Note: the PDK is modified. The flow below ran on ASAP7 with modified .lib files, in which the cells' delays, pin capacitances and power were randomly rescaled. The results are therefore not those of the original ASAP7. The other PDK files (.lef, .gds, wire RC) are unchanged.

==> src/rtl/rv32i_controller.sv <==
// ---------------------------------------------------------------------------
// rv32i_controller
//   Main decode/control unit of the RV32I core. Turns the 32-bit instruction
//   word into datapath selects, the ALU operation, the data-memory request
//   and the next-PC source. Conditional branches are resolved here from the
//   ALU flags of rs1 - rs2. All decode is combinational, so outputs follow
//   i_inst and the flags with no latency.
//
//   A single run flag is cleared asynchronously by rst and set on the first
//   rising clock edge with rst low. While it is clear, every output that
//   changes architectural state is held inactive: memReq, memWrite and
//   regWrite are 0 and PCSrc is PC+4. The remaining outputs keep following
//   the decode.
//
// Ports
//   clk            in   1   system clock
//   rst            in   1   asynchronous, active-high reset
//   i_inst         in   32  instruction word
//   i_zero         in   1   ALU result == 0 (rs1 == rs2)
//   i_neg          in   1   signed rs1 < rs2
//   i_negU         in   1   unsigned rs1 < rs2
//   o_memReq       out  1   data memory access request (load or store)
//   o_memWrite     out  1   1 = store, 0 = load
//   o_memSize      out  2   00 byte, 01 half, 10 word
//   o_regWrite     out  1   register file write enable
//   o_PCSrc        out  2   00 PC+4, 01 PC+imm, 10 ALU result (JALR)
//   o_ALUSrc       out  1   ALU operand B: 0 rs2, 1 immediate
//   o_immSrc       out  3   000 I, 001 S, 010 B, 011 U, 100 J
//   o_immPlusSrc   out  1   immPlus adder: 0 PC+imm, 1 imm only (LUI)
//   o_readDataSrc  out  1   load extension: 0 sign, 1 zero
//   o_resultSrc    out  2   rd data: 00 ALU, 01 readData, 10 PC+4, 11 immPlus
//   o_ALUCtrl      out  4   ALU operation code
// ---------------------------------------------------------------------------
module rv32i_controller (
  input  logic        clk,
  input  logic        rst,
  input  logic [31:0] i_inst,
  input  logic        i_zero,
  input  logic        i_neg,
  input  logic        i_negU,
  output logic        o_memReq,
  output logic        o_memWrite,
  output logic [1:0]  o_memSize,
  output logic        o_regWrite,
  output logic [1:0]  o_PCSrc,
  output logic        o_ALUSrc,
  output logic [2:0]  o_immSrc,
  output logic        o_immPlusSrc,
  output logic        o_readDataSrc,
  output logic [1:0]  o_resultSrc,
  output logic [3:0]  o_ALUCtrl
);

  // Major opcodes
  localparam logic [6:0] OPC_OP     = 7'b0110011;
  localparam logic [6:0] OPC_OP_IMM = 7'b0010011;
  localparam logic [6:0] OPC_LOAD   = 7'b0000011;
  localparam logic [6:0] OPC_STORE  = 7'b0100011;
  localparam logic [6:0] OPC_BRANCH = 7'b1100011;
  localparam logic [6:0] OPC_JAL    = 7'b1101111;
  localparam logic [6:0] OPC_JALR   = 7'b1100111;
  localparam logic [6:0] OPC_LUI    = 7'b0110111;
  localparam logic [6:0] OPC_AUIPC  = 7'b0010111;

  // ALU operation codes
  localparam logic [3:0] ALU_ADD  = 4'b0000;
  localparam logic [3:0] ALU_SUB  = 4'b0001;
  localparam logic [3:0] ALU_SLL  = 4'b0010;
  localparam logic [3:0] ALU_SLT  = 4'b0011;
  localparam logic [3:0] ALU_SLTU = 4'b0100;
  localparam logic [3:0] ALU_XOR  = 4'b0101;
  localparam logic [3:0] ALU_SRL  = 4'b0110;
  localparam logic [3:0] ALU_SRA  = 4'b0111;
  localparam logic [3:0] ALU_OR   = 4'b1000;
  localparam logic [3:0] ALU_AND  = 4'b1001;

  // Immediate formats
  localparam logic [2:0] IMM_I = 3'b000;
  localparam logic [2:0] IMM_S = 3'b001;
  localparam logic [2:0] IMM_B = 3'b010;
  localparam logic [2:0] IMM_U = 3'b011;
  localparam logic [2:0] IMM_J = 3'b100;

  // Next-PC sources
  localparam logic [1:0] PC_PLUS4 = 2'b00;
  localparam logic [1:0] PC_IMM   = 2'b01;
  localparam logic [1:0] PC_ALU   = 2'b10;

  // Writeback sources
  localparam logic [1:0] RES_ALU  = 2'b00;
  localparam logic [1:0] RES_MEM  = 2'b01;
  localparam logic [1:0] RES_PC4  = 2'b10;
  localparam logic [1:0] RES_IMMP = 2'b11;

  localparam logic [1:0] SIZE_WORD = 2'b10;

  // Instruction fields
  logic [6:0] opcode;
  logic [2:0] funct3;
  logic       funct7_b5;

  assign opcode    = i_inst[6:0];
  assign funct3    = i_inst[14:12];
  assign funct7_b5 = i_inst[30];

  // Register addresses and immediates are consumed by the datapath, not here.
  logic unused_inst_bits;
  assign unused_inst_bits = ^{i_inst[31], i_inst[29:15], i_inst[11:7]};

  // ALU operation for OP / OP-IMM. 'alt' is funct7[5] already qualified by
  // the caller: it chooses SUB over ADD and SRA over SRL.
  function automatic logic [3:0] alu_from_funct3(input logic [2:0] f3,
                                                 input logic       alt);
    logic [3:0] op;
    unique case (f3)
      3'b000:  op = alt ? ALU_SUB : ALU_ADD;
      3'b001:  op = ALU_SLL;
      3'b010:  op = ALU_SLT;
      3'b011:  op = ALU_SLTU;
      3'b100:  op = ALU_XOR;
      3'b101:  op = alt ? ALU_SRA : ALU_SRL;
      3'b110:  op = ALU_OR;
      default: op = ALU_AND;
    endcase
    return op;
  endfunction

  // Branch condition from the rs1 - rs2 flags. funct3 010/011 are not
  // defined branch encodings and never redirect the PC.
  function automatic logic branch_taken(input logic [2:0] f3,
                                        input logic       zero,
                                        input logic       neg,
                                        input logic       neg_u);
    logic taken;
    unique case (f3)
      3'b000:  taken = zero;     // BEQ
      3'b001:  taken = ~zero;    // BNE
      3'b100:  taken = neg;      // BLT
      3'b101:  taken = ~neg;     // BGE
      3'b110:  taken = neg_u;    // BLTU
      3'b111:  taken = ~neg_u;   // BGEU
      default: taken = 1'b0;
    endcase
    return taken;
  endfunction

  // Run flag: the only state in the block. Once set it stays set until the
  // next reset.
  logic run_q;
  logic run_d;

  always_comb begin
    run_d = 1'b1;
  end

  always_ff @(posedge clk or posedge rst) begin
    if (rst) begin
      run_q <= 1'b0;
    end else begin
      run_q <= run_d;
    end
  end

  // Raw decode, before gating by the run flag
  logic       dec_mem_req;
  logic       dec_mem_write;
  logic [1:0] dec_mem_size;
  logic       dec_reg_write;
  logic [1:0] dec_pc_src;
  logic       dec_alu_src;
  logic [2:0] dec_imm_src;
  logic       dec_imm_plus_src;
  logic       dec_read_data_src;
  logic [1:0] dec_result_src;
  logic [3:0] dec_alu_ctrl;

  always_comb begin
    // Defaults describe a NOP; FENCE, SYSTEM and unknown opcodes keep them.
    dec_mem_req       = 1'b0;
    dec_mem_write     = 1'b0;
    dec_mem_size      = SIZE_WORD;
    dec_reg_write     = 1'b0;
    dec_pc_src        = PC_PLUS4;
    dec_alu_src       = 1'b0;
    dec_imm_src       = IMM_I;
    dec_imm_plus_src  = 1'b0;
    dec_read_data_src = 1'b0;
    dec_result_src    = RES_ALU;
    dec_alu_ctrl      = ALU_ADD;

    unique case (opcode)
      OPC_OP: begin
        dec_reg_write  = 1'b1;
        dec_alu_src    = 1'b0;
        dec_result_src = RES_ALU;
        dec_alu_ctrl   = alu_from_funct3(funct3, funct7_b5);
      end

      OPC_OP_IMM: begin
        // There is no SUBI: bit 30 is part of the immediate except for the
        // shift-right form, where it distinguishes SRAI from SRLI.
        dec_reg_write  = 1'b1;
        dec_alu_src    = 1'b1;
        dec_imm_src    = IMM_I;
        dec_result_src = RES_ALU;
        dec_alu_ctrl   = alu_from_funct3(funct3,
                                         funct7_b5 && (funct3 == 3'b101));
      end

      OPC_LOAD: begin
        dec_mem_req       = 1'b1;
        dec_mem_write     = 1'b0;
        dec_mem_size      = funct3[1:0];
        dec_read_data_src = funct3[2];
        dec_alu_ctrl      = ALU_ADD;
        dec_alu_src       = 1'b1;
        dec_imm_src       = IMM_I;
        dec_reg_write     = 1'b1;
        dec_result_src    = RES_MEM;
      end

      OPC_STORE: begin
        dec_mem_req   = 1'b1;
        dec_mem_write = 1'b1;
        dec_mem_size  = funct3[1:0];
        dec_alu_ctrl  = ALU_ADD;
        dec_alu_src   = 1'b1;
        dec_imm_src   = IMM_S;
      end

      OPC_BRANCH: begin
        // The ALU computes rs1 - rs2 so the flags are valid in this cycle.
        dec_alu_ctrl = ALU_SUB;
        dec_alu_src  = 1'b0;
        dec_imm_src  = IMM_B;
        dec_pc_src   = branch_taken(funct3, i_zero, i_neg, i_negU)
                       ? PC_IMM : PC_PLUS4;
      end

      OPC_JAL: begin
        dec_imm_src    = IMM_J;
        dec_pc_src     = PC_IMM;
        dec_reg_write  = 1'b1;
        dec_result_src = RES_PC4;
      end

      OPC_JALR: begin
        dec_alu_ctrl   = ALU_ADD;
        dec_alu_src    = 1'b1;
        dec_imm_src    = IMM_I;
        dec_pc_src     = PC_ALU;
        dec_reg_write  = 1'b1;
        dec_result_src = RES_PC4;
      end

      OPC_LUI: begin
        dec_imm_src      = IMM_U;
        dec_imm_plus_src = 1'b1;
        dec_result_src   = RES_IMMP;
        dec_reg_write    = 1'b1;
      end

      OPC_AUIPC: begin
        dec_imm_src      = IMM_U;
        dec_imm_plus_src = 1'b0;
        dec_result_src   = RES_IMMP;
        dec_reg_write    = 1'b1;
      end

      default: begin
      end
    endcase
  end

  // Side-effect outputs are gated by the run flag. Because run_q clears
  // asynchronously, asserting rst suppresses them immediately.
  assign o_memReq      = dec_mem_req   & run_q;
  assign o_memWrite    = dec_mem_write & run_q;
  assign o_regWrite    = dec_reg_write & run_q;
  assign o_PCSrc       = run_q ? dec_pc_src : PC_PLUS4;

  assign o_memSize     = dec_mem_size;
  assign o_ALUSrc      = dec_alu_src;
  assign o_immSrc      = dec_imm_src;
  assign o_immPlusSrc  = dec_imm_plus_src;
  assign o_readDataSrc = dec_read_data_src;
  assign o_resultSrc   = dec_result_src;
  assign o_ALUCtrl     = dec_alu_ctrl;

endmodule

==> config.mk <==
export PLATFORM = asap7
export DESIGN_NAME = rv32i_controller
export DESIGN_NICKNAME = d
export VERILOG_FILES = /design/src/rtl/rv32i_controller.sv
export SDC_FILE = /design/constraint.sdc
export NUM_CORES = 1
export LEC_CHECK = 0
export BC_NLDM_LIB_FILES = /design/modified/asap7sc7p5t_AO_RVT_FF_nldm_211120.lib /design/modified/asap7sc7p5t_INVBUF_RVT_FF_nldm_220122.lib /design/modified/asap7sc7p5t_OA_RVT_FF_nldm_211120.lib /design/modified/asap7sc7p5t_SIMPLE_RVT_FF_nldm_211120.lib /design/modified/asap7sc7p5t_SEQ_RVT_FF_nldm_220123.lib
export BUFFER_PORTS_ARGS = -buffer_cell BUFx4_ASAP7_75t_R
export CAP_MARGIN = 30
export CORE_MARGIN = 1.2
export CORE_UTILIZATION = 32
export CORNER = BC
export CTS_BUF_LIST = BUFx8_ASAP7_75t_R
export CTS_CLUSTER_DIAMETER = 20
export DETAILED_ROUTE_END_ITERATION = 10
export MAX_ROUTING_LAYER = M5
export PLACE_DENSITY = 0.78
export SLEW_MARGIN = 20
export SYNTH_ARGS = -nofsm -noshare
export SYNTH_HDL_FRONTEND = slang
export SYNTH_SLANG_ARGS = --single-unit
export TNS_END_PERCENT = 5
==> constraint.sdc <==
# times in ps, capacitances in fF
create_clock -name clk -period 160 [get_ports clk]
set_input_delay 48 -clock clk [delete_from_list [all_inputs] [get_ports clk]]
set_output_delay 48 -clock clk [all_outputs]
set_load 3 [all_outputs]
==> asap7_excerpts/config.mk <==
# Some lines of asap7/config.mk
# The design's config.mk overrides what is set with ?=.
export DONT_USE_CELLS          = *x1p*_ASAP7* *xp*_ASAP7*
export DONT_USE_CELLS          += SDF* ICG*
export MIN_ROUTING_LAYER       ?= M2
export MIN_CLK_ROUTING_LAYER   ?= M4
export MAX_ROUTING_LAYER       ?= M7
==> asap7_excerpts/tech.lef <==
# Some lines of asap7/lef/asap7_tech_1x_201209.lef
LAYER M1
  TYPE ROUTING ;
  DIRECTION VERTICAL ;
  PITCH 0.036 ;
  WIDTH 0.018 ;
END M1
LAYER M2
  TYPE ROUTING ;
  DIRECTION HORIZONTAL ;
  WIDTH 0.018 ;
  PITCH 0.045 0.036 ;
END M2
LAYER M3
  TYPE ROUTING ;
  DIRECTION VERTICAL ;
  PITCH 0.036 ;
  WIDTH 0.018 ;
END M3
LAYER M4
  TYPE ROUTING ;
  DIRECTION HORIZONTAL ;
  PITCH 0.048 ;
  WIDTH 0.024 ;
END M4
LAYER M5
  TYPE ROUTING ;
  DIRECTION VERTICAL ;
  PITCH 0.048 ;
  WIDTH 0.024 ;
END M5
LAYER M6
  TYPE ROUTING ;
  DIRECTION HORIZONTAL ;
  PITCH 0.064 ;
  WIDTH 0.032 ;
END M6
LAYER M7
  TYPE ROUTING ;
  DIRECTION VERTICAL ;
  PITCH 0.064 ;
  WIDTH 0.032 ;
  TYPE ROUTING ;
  DIRECTION VERTICAL ;
END M7
# Some lines of asap7/lef/asap7sc7p5t_28_R_1x_220121a.lef
SITE asap7sc7p5t
  CLASS CORE ;
  SIZE 0.054 BY 0.270 ;
END asap7sc7p5t
==> asap7_excerpts/setRC.tcl <==
# Some lines of asap7/setRC.tcl
# kohm/um and fF/um, for estimates until the routed wires are extracted.
set_layer_rc -layer M2 -resistance 4.62311E-02 -capacitance 1.84542E-01
set_layer_rc -layer M3 -resistance 3.63251E-02 -capacitance 1.53955E-01
set_layer_rc -layer M4 -resistance 2.03083E-02 -capacitance 1.89434E-01
set_layer_rc -layer M5 -resistance 1.93005E-02 -capacitance 1.71593E-01
set_layer_rc -layer M6 -resistance 1.18619E-02 -capacitance 1.76146E-01
set_layer_rc -layer M7 -resistance 1.25311E-02 -capacitance 1.47030E-01
set_wire_rc -signal -resistance 3.23151E-02 -capacitance 1.73323E-01
set_wire_rc -clock -resistance 5.13971E-02 -capacitance 1.44549E-01
==> asap7_excerpts/modified/cells.lib <==
/* modified .lib (not the original values) */
/* An excerpt, not the whole library; the values are the modified ones that the flow read. Cells:
   for some kinds of gate, the type with the most instances after synthesis of the first run. It
   also covers part of the worst setup path after layout of the first run. Some of that path's arcs
   have their delay table, with only the index points near the path's slews and loads. The other
   tables are samples, cut to their first index points. Units and nominal conditions, the same in
   each file, are given once. Other cells, attributes and tables are omitted. */
/* /design/modified/asap7sc7p5t_AO_RVT_FF_nldm_211120.lib (modified) */
library (asap7sc7p5t_AO_RVT_FF_nldm_211120) {
  delay_model : table_lookup;
  capacitive_load_unit (1,ff);
  leakage_power_unit : "1pW";
  time_unit : "1ps";
  voltage_unit : "1V";
  nom_voltage : 0.77;
  lu_table_template (delay_template_7x7_x1) {
    variable_1 : input_net_transition;
    variable_2 : total_output_net_capacitance;
  }
  power_lut_template (power_template_7x7_x1) {
    variable_1 : input_transition_time;
    variable_2 : total_output_net_capacitance;
  }
  cell (AO21x1_ASAP7_75t_R) {
    area : 0.08748;
    leakage_power () {
      value : 52.4897;
    }
    pin (Y) {
      direction : output;
      function : "(A1 * A2) + (B)";
      max_capacitance : 46.08;
      timing () {
        related_pin : "A1";
        timing_sense : positive_unate;
        timing_type : combinational;
        cell_rise (delay_template_7x7_x1) {
          index_1 ("5, 10, 20");
          index_2 ("0.72, 1.44, 2.88");
          values ( \
            "6.27581, 7.43356, 9.50727", \
            "6.72267, 7.88231, 9.95326", \
            "7.46252, 8.64338, 10.7364" \
          );
        }
      }
      internal_power () {
        related_pin : "B";
        when : "(!A1 * !A2)";
        rise_power (power_template_7x7_x1) {
          index_1 ("5, 10, 20");
          index_2 ("0.72, 1.44, 2.88");
          values ( \
            "0.204283, 0.213894, 0.222228", \
            "0.194474, 0.202383, 0.211009", \
            "0.188731, 0.1959, 0.20501" \
          );
        }
      }
    }
    pin (A1) {
      direction : input;
      capacitance : 0.527007;
    }
    pin (A2) {
      direction : input;
      capacitance : 0.539047;
    }
    pin (B) {
      direction : input;
      capacitance : 0.539294;
    }
  }
}
/* /design/modified/asap7sc7p5t_INVBUF_RVT_FF_nldm_220122.lib (modified) */
library (asap7sc7p5t_INVBUF_RVT_FF_nldm_211120) {
  lu_table_template (delay_template_7x7_x1) {
    variable_1 : input_net_transition;
    variable_2 : total_output_net_capacitance;
  }
  cell (BUFx12f_ASAP7_75t_R) {
    area : 0.26244;
    pin (Y) {
      direction : output;
      function : "A";
      max_capacitance : 368.64;
      timing () {
        related_pin : "A";
        timing_sense : positive_unate;
        timing_type : combinational;
        cell_rise (delay_template_7x7_x1) {
          index_1 ("5, 10, 20");
          index_2 ("5.76, 11.52");
          values ( \
            "6.23784, 7.22332", \
            "7.04375, 8.02706", \
            "8.3625, 9.35715" \
          );
        }
      }
    }
    pin (A) {
      direction : input;
      capacitance : 2.23751;
    }
  }
  cell (BUFx2_ASAP7_75t_R) {
    area : 0.0729;
    leakage_power () {
      value : 74.8016;
    }
    pin (Y) {
      direction : output;
      function : "A";
      max_capacitance : 92.16;
    }
    pin (A) {
      direction : input;
      capacitance : 0.496256;
    }
  }
  cell (BUFx6f_ASAP7_75t_R) {
    area : 0.1458;
    pin (Y) {
      direction : output;
      function : "A";
      max_capacitance : 184.32;
      timing () {
        related_pin : "A";
        timing_sense : positive_unate;
        timing_type : combinational;
        cell_rise (delay_template_7x7_x1) {
          index_1 ("5, 10");
          index_2 ("2.88, 5.76");
          values ( \
            "5.92519, 6.8255", \
            "6.76026, 7.65601" \
          );
        }
      }
    }
    pin (A) {
      direction : input;
      capacitance : 1.14652;
    }
  }
  cell (INVx1_ASAP7_75t_R) {
    area : 0.04374;
    leakage_power () {
      value : 24.7883;
    }
    pin (Y) {
      direction : output;
      function : "!A";
      max_capacitance : 46.08;
      timing () {
        related_pin : "A";
        timing_sense : negative_unate;
        timing_type : combinational;
        cell_rise (delay_template_7x7_x1) {
          index_1 ("5, 10");
          index_2 ("0.72, 1.44, 2.88");
          values ( \
            "3.24328, 4.47649, 6.89132", \
            "4.16623, 5.52662, 7.93057" \
          );
        }
      }
    }
    pin (A) {
      direction : input;
      capacitance : 0.881994;
    }
  }
}
/* /design/modified/asap7sc7p5t_OA_RVT_FF_nldm_211120.lib (modified) */
library (asap7sc7p5t_OA_RVT_FF_nldm_211120) {
  lu_table_template (delay_template_7x7_x1) {
    variable_1 : input_net_transition;
    variable_2 : total_output_net_capacitance;
  }
  cell (OA211x2_ASAP7_75t_R) {
    area : 0.11664;
    pin (Y) {
      direction : output;
      function : "(A1 * B * C) + (A2 * B * C)";
      max_capacitance : 92.16;
      timing () {
        related_pin : "A1";
        timing_sense : positive_unate;
        timing_type : combinational;
        cell_rise (delay_template_7x7_x1) {
          index_1 ("5, 10");
          index_2 ("1.44, 2.88");
          values ( \
            "15.4872, 17.7948", \
            "16.623, 18.854" \
          );
        }
      }
    }
    pin (A1) {
      direction : input;
      capacitance : 0.519519;
    }
    pin (A2) {
      direction : input;
      capacitance : 0.547602;
    }
    pin (B) {
      direction : input;
      capacitance : 0.419536;
    }
    pin (C) {
      direction : input;
      capacitance : 0.429371;
    }
  }
  cell (OA21x2_ASAP7_75t_R) {
    area : 0.10206;
    leakage_power () {
      value : 123.129;
    }
    pin (Y) {
      direction : output;
      function : "(A1 * B) + (A2 * B)";
      max_capacitance : 92.16;
    }
    pin (A1) {
      direction : input;
      capacitance : 0.593623;
    }
    pin (A2) {
      direction : input;
      capacitance : 0.62255;
    }
    pin (B) {
      direction : input;
      capacitance : 0.610868;
    }
  }
}
/* /design/modified/asap7sc7p5t_SIMPLE_RVT_FF_nldm_211120.lib (modified) */
library (asap7sc7p5t_SIMPLE_RVT_FF_nldm_250407) {
  lu_table_template (delay_template_7x7) {
    variable_1 : input_net_transition;
    variable_2 : total_output_net_capacitance;
  }
  power_lut_template (power_template_7x7) {
    variable_1 : input_transition_time;
    variable_2 : total_output_net_capacitance;
  }
  cell (AND3x1_ASAP7_75t_R) {
    area : 0.08748;
    cell_leakage_power : 36.1101;
    leakage_power () {
      value : 36.1101;
    }
    pin (Y) {
      direction : output;
      function : "(A * B * C)";
      max_capacitance : 46.08;
      internal_power () {
        related_pin : "C";
        rise_power (power_template_7x7) {
          index_1 ("5, 10");
          index_2 ("0.72, 1.44, 2.88");
          values ( \
            "0.601127, 0.617452, 0.637151", \
            "0.583402, 0.59955, 0.619311" \
          );
        }
      }
    }
    pin (A) {
      direction : input;
      capacitance : 0.810119;
    }
    pin (B) {
      direction : input;
      capacitance : 0.759434;
    }
    pin (C) {
      direction : input;
      capacitance : 0.800317;
    }
  }
  cell (AND3x4_ASAP7_75t_R) {
    area : 0.20412;
    pin (Y) {
      direction : output;
      function : "(A * B * C)";
      max_capacitance : 184.32;
      timing () {
        related_pin : "C";
        timing_sense : positive_unate;
        timing_type : combinational;
        cell_rise (delay_template_7x7) {
          index_1 ("5, 10");
          index_2 ("2.88, 5.76");
          values ( \
            "19.1303, 21.8472", \
            "19.9253, 22.6428" \
          );
        }
      }
    }
    pin (A) {
      direction : input;
      capacitance : 1.34572;
    }
    pin (B) {
      direction : input;
      capacitance : 1.29048;
    }
    pin (C) {
      direction : input;
      capacitance : 1.33448;
    }
  }
  cell (AND5x2_ASAP7_75t_R) {
    area : 0.2916;
    pin (Y) {
      direction : output;
      function : "(A * B * C * D * E)";
      max_capacitance : 368.64;
      timing () {
        related_pin : "A";
        timing_sense : positive_unate;
        timing_type : combinational;
        cell_rise (delay_template_7x7) {
          index_1 ("5, 10, 20");
          index_2 ("5.76, 11.52");
          values ( \
            "26.7221, 35.0679", \
            "27.808, 36.1695", \
            "30.1023, 38.4405" \
          );
        }
      }
    }
    pin (A) {
      direction : input;
      capacitance : 1.34742;
    }
    pin (B) {
      direction : input;
      capacitance : 1.28786;
    }
    pin (C) {
      direction : input;
      capacitance : 1.32728;
    }
    pin (D) {
      direction : input;
      capacitance : 1.28599;
    }
    pin (E) {
      direction : input;
      capacitance : 1.27146;
    }
  }
  cell (NAND2x1_ASAP7_75t_R) {
    area : 0.08748;
    cell_leakage_power : 47.4648;
    leakage_power () {
      value : 47.4648;
    }
    pin (Y) {
      direction : output;
      function : "(!A) + (!B)";
      max_capacitance : 46.08;
      timing () {
        related_pin : "A";
        timing_sense : negative_unate;
        timing_type : combinational;
        cell_rise (delay_template_7x7) {
          index_1 ("5, 10");
          index_2 ("0.72, 1.44, 2.88");
          values ( \
            "6.82435, 8.58634, 12.0114", \
            "8.2667, 10.0392, 13.4876" \
          );
        }
      }
    }
    pin (A) {
      direction : input;
      capacitance : 1.33794;
    }
    pin (B) {
      direction : input;
      capacitance : 1.33988;
    }
  }
  cell (NOR2x1_ASAP7_75t_R) {
    area : 0.08748;
    cell_leakage_power : 32.111;
    leakage_power () {
      value : 32.111;
    }
    pin (Y) {
      direction : output;
      function : "(!A * !B)";
      max_capacitance : 46.08;
      timing () {
        related_pin : "A";
        timing_sense : negative_unate;
        timing_type : combinational;
        cell_rise (delay_template_7x7) {
          index_1 ("5, 10");
          index_2 ("0.72, 1.44");
          values ( \
            "5.07968, 6.49394", \
            "5.9921, 7.4515" \
          );
        }
      }
    }
    pin (A) {
      direction : input;
      capacitance : 1.04586;
    }
    pin (B) {
      direction : input;
      capacitance : 1.06002;
    }
  }
  cell (OR2x2_ASAP7_75t_R) {
    area : 0.08748;
    pin (Y) {
      direction : output;
      function : "(A) + (B)";
      max_capacitance : 92.16;
      timing () {
        related_pin : "B";
        timing_sense : positive_unate;
        timing_type : combinational;
        cell_rise (delay_template_7x7) {
          index_1 ("10, 20, 40");
          index_2 ("1.44, 2.88");
          values ( \
            "8.27365, 9.56373", \
            "9.80062, 11.0892", \
            "11.9258, 13.2491" \
          );
        }
      }
    }
    pin (A) {
      direction : input;
      capacitance : 0.57986;
    }
    pin (B) {
      direction : input;
      capacitance : 0.577762;
    }
  }
  cell (OR3x1_ASAP7_75t_R) {
    area : 0.08748;
    cell_leakage_power : 53.877;
    leakage_power () {
      value : 53.877;
    }
    pin (Y) {
      direction : output;
      function : "(A) + (B) + (C)";
      max_capacitance : 46.08;
      internal_power () {
        related_pin : "C";
        rise_power (power_template_7x7) {
          index_1 ("5, 10, 20");
          index_2 ("0.72, 1.44");
          values ( \
            "0.389531, 0.402278", \
            "0.379834, 0.38997", \
            "0.370737, 0.379802" \
          );
        }
      }
    }
    pin (A) {
      direction : input;
      capacitance : 0.660232;
    }
    pin (B) {
      direction : input;
      capacitance : 0.619319;
    }
    pin (C) {
      direction : input;
      capacitance : 0.652731;
    }
  }
  cell (TIEHIx1_ASAP7_75t_R) {
    area : 0.04374;
    cell_leakage_power : 0.648635;
    leakage_power () {
      value : 0.648635;
    }
    pin (H) {
      direction : output;
      function : "1";
    }
  }
  cell (XNOR2x2_ASAP7_75t_R) {
    area : 0.16038;
    cell_leakage_power : 83.3571;
    leakage_power () {
      value : 83.3571;
    }
    pin (Y) {
      direction : output;
      function : "(A * B) + (!A * !B)";
      max_capacitance : 92.16;
      timing () {
        related_pin : "A";
        timing_sense : non_unate;
        timing_type : combinational;
        cell_rise (delay_template_7x7) {
          index_1 ("5, 10, 20");
          index_2 ("1.44, 2.88");
          values ( \
            "13.8927, 15.4118", \
            "14.6668, 16.1895", \
            "16.0216, 17.5425" \
          );
        }
      }
    }
    pin (A) {
      direction : input;
      capacitance : 1.02813;
    }
    pin (B) {
      direction : input;
      capacitance : 0.963623;
    }
  }
}
/* /design/modified/asap7sc7p5t_SEQ_RVT_FF_nldm_220123.lib (modified) */
library (asap7sc7p5t_SEQ_RVT_FF_nldm_220123) {
  lu_table_template (delay_template_7x7) {
    variable_1 : input_net_transition;
    variable_2 : total_output_net_capacitance;
  }
  cell (DFFASRHQNx1_ASAP7_75t_R) {
    area : 0.37908;
    leakage_power () {
      value : 110.589;
    }
    pin (QN) {
      direction : output;
      function : "IQN";
      max_capacitance : 46.08;
      timing () {
        related_pin : "CLK";
        timing_sense : non_unate;
        timing_type : rising_edge;
        cell_rise (delay_template_7x7) {
          index_1 ("5, 10, 20");
          index_2 ("0.72, 1.44");
          values ( \
            "28.4468, 31.1664", \
            "29.6134, 32.3408", \
            "31.6984, 34.4261" \
          );
        }
      }
    }
    pin (CLK) {
      direction : input;
      capacitance : 0.452837;
    }
    pin (D) {
      direction : input;
      capacitance : 0.561086;
    }
    pin (RESETN) {
      direction : input;
      capacitance : 0.722618;
    }
    pin (SETN) {
      direction : input;
      capacitance : 1.04801;
    }
    ff (IQN,IQNN) {
      clear : "!SETN";
      clocked_on : "CLK";
      next_state : "!D";
      preset : "!RESETN";
    }
  }
}
Results with the modified .lib:
== Word level (Yosys, flattened, before mapping) ==
Cells that the tools add are included.
Storage, ports and cells
  output and inout bits: 19
  register bits after elaboration: 1
Cells by class
  muxes and demuxes: 21
  bitwise operators: 6
  reduce and logical (&&, ||, !) cells: 7
  eq/ne operators: 16
Operators by type and width (number)
  $pmux W4 S7: 2
  $eq A7 B6 Y1 const B: 3
  $eq A7 B7 Y1 const B: 3
  $eq A7 B5 Y1 const B: 2
  $eq A3 B3 Y1 const B: 4
  $mux W1: 12
  $pmux W2 S3: 2
  $pmux W3 S4: 1
  $pmux W4 S3: 1
  $eq A7 B2 Y1 const B: 1
  $reduce_or A7 Y1: 1
  $eq A3 B2 Y1 const B: 2
  $pmux W1 S6: 1
  $reduce_or A2 Y1: 3
  $mux W2: 2
  $reduce_or A4 Y1: 1
  $and A1 B1 Y1: 3
  $eq A3 B1 Y1 const B: 1
  $logic_not A3 Y1: 1
  $not A1 Y1: 3
  $logic_and A1 B1 Y1: 1

== Longest topological paths before layout ==
Gate-level depths: netlist of the first run.
  depth after elaboration: 6
  depth in mapped cells: 5
  mapped depth without buffers: 4

== Worst setup path after synthesis of the first run ==
Ideal clock, no wire load.
  path kind: in2out
  start: input i_inst[2]
  end: output o_PCSrc[0]
  stages: 4
  required time: 112.0 ps
  slack: -18.0 ps
  data arrival time: 130.0 ps
  path buffers: 0
  cells stage by stage: AND3x2 -> AND5x2 -> OR2x2 -> OA211x2
Between the ends
  word-level cells in the longest chain between the ends: 3
  elaborated cells between the ends (all ways): 5
  those cells by class: 3 x eq/ne; 2 x mux
RTL lines
  start, declared: line 37  | input logic [31:0] i_inst,
  $eq A7 B7 Y1: line 191  | unique case (opcode)
  $pmux W2 S3 *: line 191
  $mux W2 *: line 280  | assign o_PCSrc = run_q ? dec_pc_src : PC_PLUS4;
  end, declared: line 45  | output logic [1:0] o_PCSrc,
Every way passes the cells marked *; elsewhere a longest branch is shown, timed or not.

== Final worst setup path of the first run ==
  start: input i_inst[0]
  end: output o_PCSrc[0]
Same word-level chain as after synthesis.

== Use of the excerpt's cells after synthesis of the first run ==
Cells by type
  INVx1: number 9, total area 0.394 um2
  AND3x1: number 8, total area 0.700 um2
  AO21x1: number 6, total area 0.525 um2
  OR3x1: number 5, total area 0.437 um2
  OA21x2: number 4, total area 0.408 um2
  BUFx2: number 4, total area 0.292 um2
  NOR2x1: number 3, total area 0.262 um2
  XNOR2x2: number 2, total area 0.321 um2
  NAND2x1: number 2, total area 0.175 um2
  DFFASRHQNx1: number 1, total area 0.379 um2
  AND5x2: number 1, total area 0.292 um2
  OA211x2: number 1, total area 0.117 um2
  OR2x2: number 1, total area 0.087 um2
  TIEHIx1: number 1, total area 0.044 um2
  other types (11): number 15, total area 1.706 um2
  total: number 63, total area 6.138 um2

== Slew, load and delay along the final worst setup path of the first run ==
Loads are pin plus wire capacitance. Wire resistance can move a delay away from a plain table lookup.
Start of the path
  path kind: in2out
  arrival at the input port: 48.0 ps
Arcs
  BUFx12f: timing arc A to Y, edge in and out rise to rise, input wire delay 0.2 ps, input slew 0.5 ps, fanout 2, load capacitance 2.03 fF, arc delay 4.9 ps, arrival at the output 53.0 ps
  AND3x4: timing arc C to Y, edge in and out rise to rise, input wire delay 0.2 ps, input slew 2.6 ps, fanout 2, load capacitance 2.89 fF, arc delay 18.7 ps, arrival at the output 71.8 ps
  AND5x2: timing arc A to Y, edge in and out rise to rise, input wire delay 0.4 ps, input slew 9.6 ps, fanout 3, load capacitance 2.18 fF, arc delay 22.5 ps, arrival at the output 94.7 ps
  OR2x2: timing arc B to Y, edge in and out rise to rise, input wire delay 0.3 ps, input slew 13.0 ps, fanout 1, load capacitance 0.57 fF, arc delay 7.9 ps, arrival at the output 103.0 ps
  OA211x2: timing arc A1 to Y, edge in and out rise to rise, input wire delay 0.0 ps, input slew 3.0 ps, fanout 1, load capacitance 1.25 fF, arc delay 14.7 ps, arrival at the output 117.7 ps
  BUFx6f: timing arc A to Y, edge in and out rise to rise, input wire delay 0.1 ps, input slew 7.6 ps, fanout 1, load capacitance 3.17 fF, arc delay 6.4 ps, arrival at the output 124.2 ps
End of the path
  data arrival time: 124.4 ps
  required time: 112.0 ps
  slack: -12.4 ps

Results with the modified .lib:
==> reports/results.ini, run 1 <==
[power_and_ir_drop]
ir_drop_v = 0.00247
p_seq_share_pct = 15.3
p_per_area_mw_per_mm2 = 7100
leakage_nw = 9.11
intPower_mw = 0.0699
switching_share_pct = 30.7
clock_power_share_pct = 0
comb_power_share_pct = 84.7
switchingPower_mw = 0.0310
total_power_mw = 0.101

[placed_design]
dp.cells = 146
post-dp-hpwl_um = 171
io_buffers = 34
pre_cts_ws_ps = -17.8
dpl_cell_area_sq_um = 12.5
routabilityCongestion = 0.444

[cells_and_area]
reg_top3 = run_q: 1 flops
fill_cells = 88
fin_cells = 147
top_register = run_q
fin_nets = 156
area.growth.synth_to_final_pct = 132
final_cell_mix = 14 x BUFx4f, 14 x BUFx4, 14 x BUFx6f, 13 x BUFx3
largest_reg_flops = 1
layout-drive-gt1-share_pct = 67.5
fin_util_pct = 81.3
diodes = 0
stdcell_area_sq_um = 14.2

[timing]
max_freq_ghz = 5.80
worstMarginPinSlew_ps = 17.0
timing.hold.ws_ps = 45.7
slew_headroom_pct = 94.7
setup_ws_ps = -12.4
setup_viol = 10
final_max_slew_viol_count = 0
min_period_over_period_pct = 108
finalCriticalPeriod_ps = 172
rsz0062_at_grt = true
final_hold_viol_count = 0
finalSetupTns_ps = -59.6

[clock_network]
path_clk_slew_ps = 0.1
cts_hold_buf = 0

[status]
violations = negative setup slack
status = finished, violations left

[synth]
ys_top_cells_by_area = AND3x1 11%, AO21x1 8.6%, OR3x1 7.1%, OA21x2 6.7%, INVx1 6.4%
syn_area_sq_um = 6.14
yosysSeqAreaShare_pct = 6.18
async_reset_ff_share_pct = 100
synth_seq_cells = 1
synth_cell_types = 25
syn_inst = 63
ys.flop_type = DFFASRHQNx1
synth.largest_area_cell = AND3x1
synth_warnings = 1
synth_top_area_share_pct = 11.4
avgSynthCellArea_sq_um = 0.0974

[die]
die_x_um = 6.78
initial_core_util_pct = 35.1
die-area_sq_um = 46.0
io_pins = 56
coreArea_sq_um = 17.5
die_h_um = 6.78
rows = 15

[drt]
route.detailed.drc = 0
detail_route.wl_per_cell_um = 1.46
first_iter_violations = 5
viasPerCell = 5.15
routed_wl_um = 214
ant_nets = 0
vias = 757
firstDrtPassIters = 2

[worst_setup_path]
end_kind = output pin
cp-start-kind = input port
arrival_ps = 124
criticalPathCategory = in2out
critPathMaxFanout = 3
slowest_delay_ps = 22
cpMaxStageDelayCell = AND5x2
path_cells = BUFx12f > AND3x4 > AND5x2 > OR2x2 > OA211x2 > BUFx6f
cp.required_ps = 112

[global_routing]
gr-total-overflow = 0
grt_pass1_wl_um = 323
first_global_vias = 742
grt_start_max_net_pins = 11
grt_util_all_layers_pct = 6.94

[flow_run]
drv_cap = 0

[hold_path]
hold_path.class = in2async

-- cells by family after synthesis --
kind of cell           Yosys count  share of synthesized area (%)
other                            1                          0.713
AND/OR/NAND/NOR                 30                           48.9
XOR/XNOR                         3                           7.84
flip-flops                       1                           6.18
buffers and inverters           13                           11.2
AO/OA/AOI/OAI                   15                           25.2
-- worst max-delay path, delay by kind of cell --
| kind | cells | cell delay, ps |
|---|---|---|
| buf+inv | 2 | 11 |
| simple gates | 3 | 49 |
| compound gates | 1 | 15 |
-- final cells by class --
cell class / instances / area [sq um] / share of cell area [%]
multi-input cells: 48 / 5.66 / 39.8
inverters: 9 / 0.452 / 3.18
tie cells: 2 / 0.0875 / 0.615
well taps: 30 / 0.875 / 6.15
flip-flops and latches: 1 / 0.379 / 2.67
repair buffers: 57 / 6.77 / 47.6
-- per-layer routing --
layer,global-route usage (%),routed length [um]
M2,12.1,82
M3,10.8,100
M4,1.54,23
M5,1.19,7
M6,-,0
M7,-,0
-- cells in the mapped netlist, drive strengths merged, types with 2 or more instances --
cell and number:
AND2 4, NAND2 2, AND5 2, INV 9, XNOR2 2, OAI21 2
OA21 4, AO21 6, AND3 9, BUF 4, NOR2 3, OR3 5
-- power groups by stage --
stage,sequential (mW),combinational (mW),clock (mW)
global placement,0.0154,0.0721,0
CTS,0.0154,0.0817,0
finish,0.0154,0.0856,0
global route,0.0154,0.0885,0
detailed placement,0.0154,0.0728,0
floorplan,0.0154,0.0375,0
-- path summary, 6_finish.rpt --
path	from	end	depth (start not counted)
hold / removal	rst	run_q	2
setup / recovery	i_inst[0]	o_PCSrc[0]	6
max in group asynchronous	rst	run_q	2
min in group clk	run_q	o_regWrite	3
-- timing repair --
action	4_1_cts	5_1_grt
setup endpoints to repair	18	14
setup buffers	1	0
resized for setup	32	16
pin swaps	10	12
Note: power is estimated with default switching activity, not from simulation.
==> run 2, diff against run 1 <==
- ABC_CLOCK_PERIOD_IN_PS: default -> 160
- BUFFER_PORTS_ARGS: -buffer_cell BUFx4_ASAP7_75t_R -> default
- CORE_AREA: default -> 1.2 1.2 5.3 5.5
- CORE_MARGIN: 1.2 -> default
- CORE_UTILIZATION: 32 -> default
- DIE_AREA: default -> 0 0 6.5 6.7
- DONT_BUFFER_PORTS: default -> 1
- PLACE_DENSITY: 0.78 -> default
Results with the modified .lib:
==> run 2 against run 1 <==
  * The flow still finishes with violations (negative setup slack)
  * Routed wire length down 22%
  * Via count down 19%
  * Setup slack better by 9.2 ps
  * Combinational power down 57%
  * Flip-flop and latch count unchanged
  * First-iteration DRC count rose to 4.4 times the previous value
  * Global-route usage down 1.4 points
  * Critical endpoint unchanged
  * Largest cell class is now multi-input gates
==> reports/results.ini, run 2 (synthesized netlist as in run 1, its figures left out) <==
[cells_and_area]
fin_util_pct = 50.1  ; -31 points
final_common_cell = BUFx3
layout-drive-gt1-share_pct = 41.9  ; -26 points
diodes = 0  ; unchanged
fin_nets = 113  ; -28%
largest_reg_flops = 1  ; unchanged
area.growth.synth_to_final_pct = 34.0
final_cell_mix = 14 x BUFx3, 9 x INVx1, 6 x AND3x1, 6 x AO21x1, 5 x OR3x1
top_register = run_q
reg_top3 = run_q: 1 flops

[timing]
finalCriticalPeriod_ps = 163  ; -9.20 ps
rsz0062_at_grt = true
setup_ws_ps = -3.19  ; +9.20 ps
worstMarginPinSlew_ps = 26.0  ; +8.94 ps
final_max_slew_viol_count = 0  ; unchanged
min_period_over_period_pct = 102  ; -5.8 points
setup_viol = 1  ; -9
final_hold_viol_count = 0  ; unchanged
slew_headroom_pct = 91.9  ; -2.8 points
max_freq_ghz = 6.13  ; +5.6%

[power_and_ir_drop]
leakage_nw = 3.96  ; -56%
ir_drop_v = 0.00135  ; -45%
intPower_mw = 0.0383  ; -45%
switchingPower_mw = 0.0143  ; -54%
p_seq_share_pct = 29.3  ; +14 points
clock_power_share_pct = 0  ; unchanged
total_power_mw = 0.0526  ; -48%
switching_share_pct = 27.1  ; -3.6 points
p_per_area_mw_per_mm2 = 6390  ; -10%
comb_power_share_pct = 70.7  ; -14 points

[status]
violations = negative setup slack
status = finished, violations left

[die]
coreArea_sq_um = 16.4  ; -6.2%
die-area_sq_um = 43.6  ; -5.2%
rows = 15  ; unchanged
initial_core_util_pct = 37.4  ; +2.3 points
die_h_um = 6.70  ; -1.2%
die_x_um = 6.50  ; -4.1%
io_pins = 56  ; unchanged

[clock_network]
cts_hold_buf = 0  ; unchanged
path_clk_slew_ps = 0.1  ; about the same

[worst_setup_path]
critPathMaxFanout = 3  ; unchanged
cpMaxStageDelayCell = AND5x2
cp.required_ps = 112  ; about the same
slowest_delay_ps = 22  ; about the same
path_cells = AND3x4 > AND5x2 > OR2x2 > OA211x2
cp_top_family = simple AND/OR/NAND/NOR gates
arrival_ps = 115  ; -9 ps
path_buf_inv = 0  ; -2
cp-start-kind = input port
end_kind = output pin
criticalPathCategory = in2out

[placed_design]
io_buffers = 0  ; -100%
pre_cts_ws_ps = -2.72  ; +15.1 ps
post-dp-hpwl_um = 144  ; -16%
routabilityCongestion = 0.506  ; +14%

[drt]
first_iter_violations = 22  ; +17
routed_wl_um = 166  ; -22%
vias = 615  ; -19%
firstDrtPassIters = 2  ; unchanged
ant_nets = 0  ; unchanged
route.detailed.drc = 0  ; unchanged
detail_route.wl_per_cell_um = 1.60  ; +9.6%
viasPerCell = 5.91  ; +15%

[global_routing]
grt_start_max_net_pins = 11  ; unchanged
first_global_vias = 570  ; -23%
grt_util_all_layers_pct = 5.52  ; -1.4 points
grt_pass1_wl_um = 239  ; -26%
gr-total-overflow = 0  ; unchanged

[hold_path]
hold_path.class = in2async

[flow_run]
drv_cap = 0  ; unchanged

[run 2: power groups by stage]
stage | sequential (mW) | combinational (mW) | clock, mW
finish | 0.0154 | 0.0372 | 0
global route | 0.0154 | 0.0387 | 0
CTS | 0.0154 | 0.0368 | 0
detailed placement | 0.0154 | 0.0367 | 0
global placement | 0.0154 | 0.0365 | 0
floorplan | 0.0154 | 0.0375 | 0
[run 2: repair_timing]
item                       CTS  global route
gates resized for setup      0             1
setup endpoints to repair    1             2
gates cloned                 0             0
pin swaps                    1             2
setup buffers                0             1
[run 2: layout make-up]
type | count | area (sq um)
inverters | 9 | 0.394
multi-input cells | 48 | 5.26
well taps | 30 | 0.875
repair buffers | 14 | 1.22
flip-flops and latches | 1 | 0.379
fillers | 104 | 8.18
tie cells | 2 | 0.0875
[run 2: worst paths after layout]
kind / end / depth (start not counted) / slack (ps) / from
setup / recovery: o_PCSrc[0] / 4 / -3 / i_inst[0]
min in group clk: o_regWrite / 2 / 96 / run_q
hold / removal: run_q / 1 / 37 / rst
max in group asynchronous: run_q / 1 / 116 / rst
[run 2: per-stage QoR]
| stage | hold slack, ps | cell area (sq um) | std cells | setup TNS [ps] |
|---|---|---|---|---|
| finish | 36.9 | 8.22 | 104 | -3.19 |
| global route | 37.0 | 8.22 | 104 | -3.79 |
| CTS | 36.9 | 8.02 | 103 | -2.65 |
| detailed placement | 36.9 | 8.02 | 103 | -2.72 |
| global placement | 36.9 | 8.02 | 103 | -2.54 |
| floorplan | 36.8 | 6.30 | 64 | -18.6 |
[run 2: routing by layer]
metal,up-vias,wire (um),track usage [%]
M1,240,-,-
M2,310,60,8.52
M3,47,69,8.23
M4,18,19,1.65
M5,0,17,2.37
M6,0,0,-
M7,-,0,-
==> run 3, diff against run 2 <==
- SETUP_SLACK_MARGIN: default -> 20.0
Results with the modified .lib:
==> run 3 against run 2 <==
  * The run still ends with negative setup slack unresolved
  * Die area unchanged
  * Via count down 2.4%
  * Cell count unchanged
  * Setup slack better by 0.48 ps
  * Highest routed layer unchanged
  * Total power up 7.7%
  * Critical path depth unchanged
  * Core utilization up 6.4 points
  * Global-route usage up 0.51 points
  * Worst hold slack about the same
  * Sequential power about the same
==> reports/results.ini, run 3 (synthesized netlist as in run 1, its figures left out) <==
[worst_setup_path]
cpMaxStageDelayCell = AND5x2
cp.required_ps = 112  ; about the same
criticalPathCategory = in2out
critPathMaxFanout = 3  ; unchanged
end_kind = output pin
arrival_ps = 115  ; about the same
cp-start-kind = input port
slowest_delay_ps = 22  ; about the same
path_cells = AND3x4 > AND5x2 > OR2x2 > OA211x2

[die]
initial_core_util_pct = 37.4  ; unchanged
die_h_um = 6.70  ; unchanged
die_x_um = 6.50  ; unchanged
die-area_sq_um = 43.6  ; unchanged
coreArea_sq_um = 16.4  ; unchanged
io_pins = 56  ; unchanged
rows = 15  ; unchanged

[timing]
finalCriticalPeriod_ps = 163  ; -0.482 ps
min_period_over_period_pct = 102  ; -0.30 points
timing.hold.ws_ps = 36.9  ; -0.00370 ps
rsz0062_at_grt = true
final_max_slew_viol_count = 0  ; unchanged
final_hold_viol_count = 0  ; unchanged
max_freq_ghz = 6.15  ; +0.30%
slew_headroom_pct = 94.3  ; +2.5 points
worstMarginPinSlew_ps = 18.1  ; -7.87 ps
setup_viol = 1  ; unchanged
setup_ws_ps = -2.71  ; +0.482 ps
finalSetupTns_ps = -2.71  ; +0.482 ps

[clock_network]
path_clk_slew_ps = 0.1  ; about the same
cts_hold_buf = 0  ; unchanged

[cells_and_area]
fin_util_pct = 56.5  ; +6.4 points
final_common_cell = BUFx3
final_cell_mix = 10 x BUFx3, 7 x INVx1, 5 x AND3x1, 5 x OR3x1
fill_cells = 101  ; -2.9%
layout-drive-gt1-share_pct = 56.8  ; +15 points
fin_nets = 113  ; unchanged
reg_top3 = run_q: 1 flops
diodes = 0  ; unchanged
top_register = run_q
largest_reg_flops = 1  ; unchanged
area.growth.synth_to_final_pct = 51.1

[power_and_ir_drop]
switching_share_pct = 27.5  ; +0.34 points
switchingPower_mw = 0.0156  ; +9.1%
p_seq_share_pct = 27.2  ; -2.1 points
p_per_area_mw_per_mm2 = 6110  ; -4.5%
ir_drop_v = 0.00137  ; +1.1%
leakage_nw = 4.70  ; +19%
total_power_mw = 0.0566  ; +7.7%
comb_power_share_pct = 72.8  ; +2.1 points
intPower_mw = 0.0411  ; +7.2%
clock_power_share_pct = 0  ; unchanged

[hold_path]
hold_path.class = in2async

[status]
status = finished, violations left
violations = negative setup slack

[global_routing]
grt_util_all_layers_pct = 6.04  ; +0.51 points
first_global_vias = 600  ; +5.3%
gr-total-overflow = 0  ; unchanged
grt_start_max_net_pins = 11  ; unchanged
grt_pass1_wl_um = 257  ; +7.5%

[drt]
viasPerCell = 5.77  ; -2.4%
routed_wl_um = 177  ; +6.6%
detail_route.wl_per_cell_um = 1.70  ; +6.6%
firstDrtPassIters = 2  ; unchanged
route.detailed.drc = 0  ; unchanged
ant_nets = 0  ; unchanged
vias = 600  ; -2.4%
first_iter_violations = 13  ; -41%

[placed_design]
pre_cts_ws_ps = -2.72  ; unchanged
post-dp-hpwl_um = 144  ; unchanged
io_buffers = 0  ; unchanged
routabilityCongestion = 0.506  ; unchanged

[flow_run]
drv_cap = 0  ; unchanged

## run 3: critical path, delay by kind of cell
| kind | cells | cell delay, ps |
|---|---|---|
| and+or+nand+nor | 3 | 48 |
| AOI/OAI and AO/OA | 1 | 18 |
## run 3: worst paths after layout
path,to,slack (ps),startpoint
setup / recovery,o_PCSrc[0],-3,i_inst[0]
max in group asynchronous,run_q,116,rst
hold / removal,run_q,37,rst
min in group clk,o_regWrite,95,run_q
## run 3: metrics by stage
stage                     area (sq um)  cells
after CTS                         8.69    103
final                             9.27    104
after global placement            8.02    103
after global routing              9.27    104
after floorplan                   6.30     64
after detailed placement          8.02    103
## run 3: area by class of cell
class / instances / area (sq um) / share of cell area, %
inverters: 9 / 0.510 / 5.50
multi-input cells: 48 / 5.96 / 64.3
flip-flops and latches: 1 / 0.379 / 4.09
well taps: 30 / 0.875 / 9.43
tie cells: 2 / 0.0875 / 0.943
repair buffers: 14 / 1.46 / 15.7
## run 3: power groups by stage
stage	registers, mW	logic [mW]	clock network [mW]
6_report	0.0154	0.0412	0
5_1_grt	0.0154	0.0428	0
4_1_cts	0.0154	0.0391	0
3_5_place_dp	0.0154	0.0367	0
3_3_place_gp	0.0154	0.0365	0
2_1_floorplan	0.0154	0.0375	0
## run 3: layer usage
| metal | GRT usage, % | wire length (um) | vias up |
|---|---|---|---|
| M1 | - | - | 240 |
| M2 | 8.26 | 57 | 299 |
| M3 | 9.53 | 79 | 43 |
| M4 | 2.13 | 21 | 18 |
| M5 | 2.78 | 18 | 0 |
| M6 | - | 0 | 0 |
| M7 | - | 0 | - |
## run 3: timing repair
action                                 in CTS  in global routing
pin swaps                                   9                 14
setup endpoints to repair                  19                 19
gates resized for setup                    16                 11
endpoints found under the hold margin       0                  0
setup buffers                               0                  1
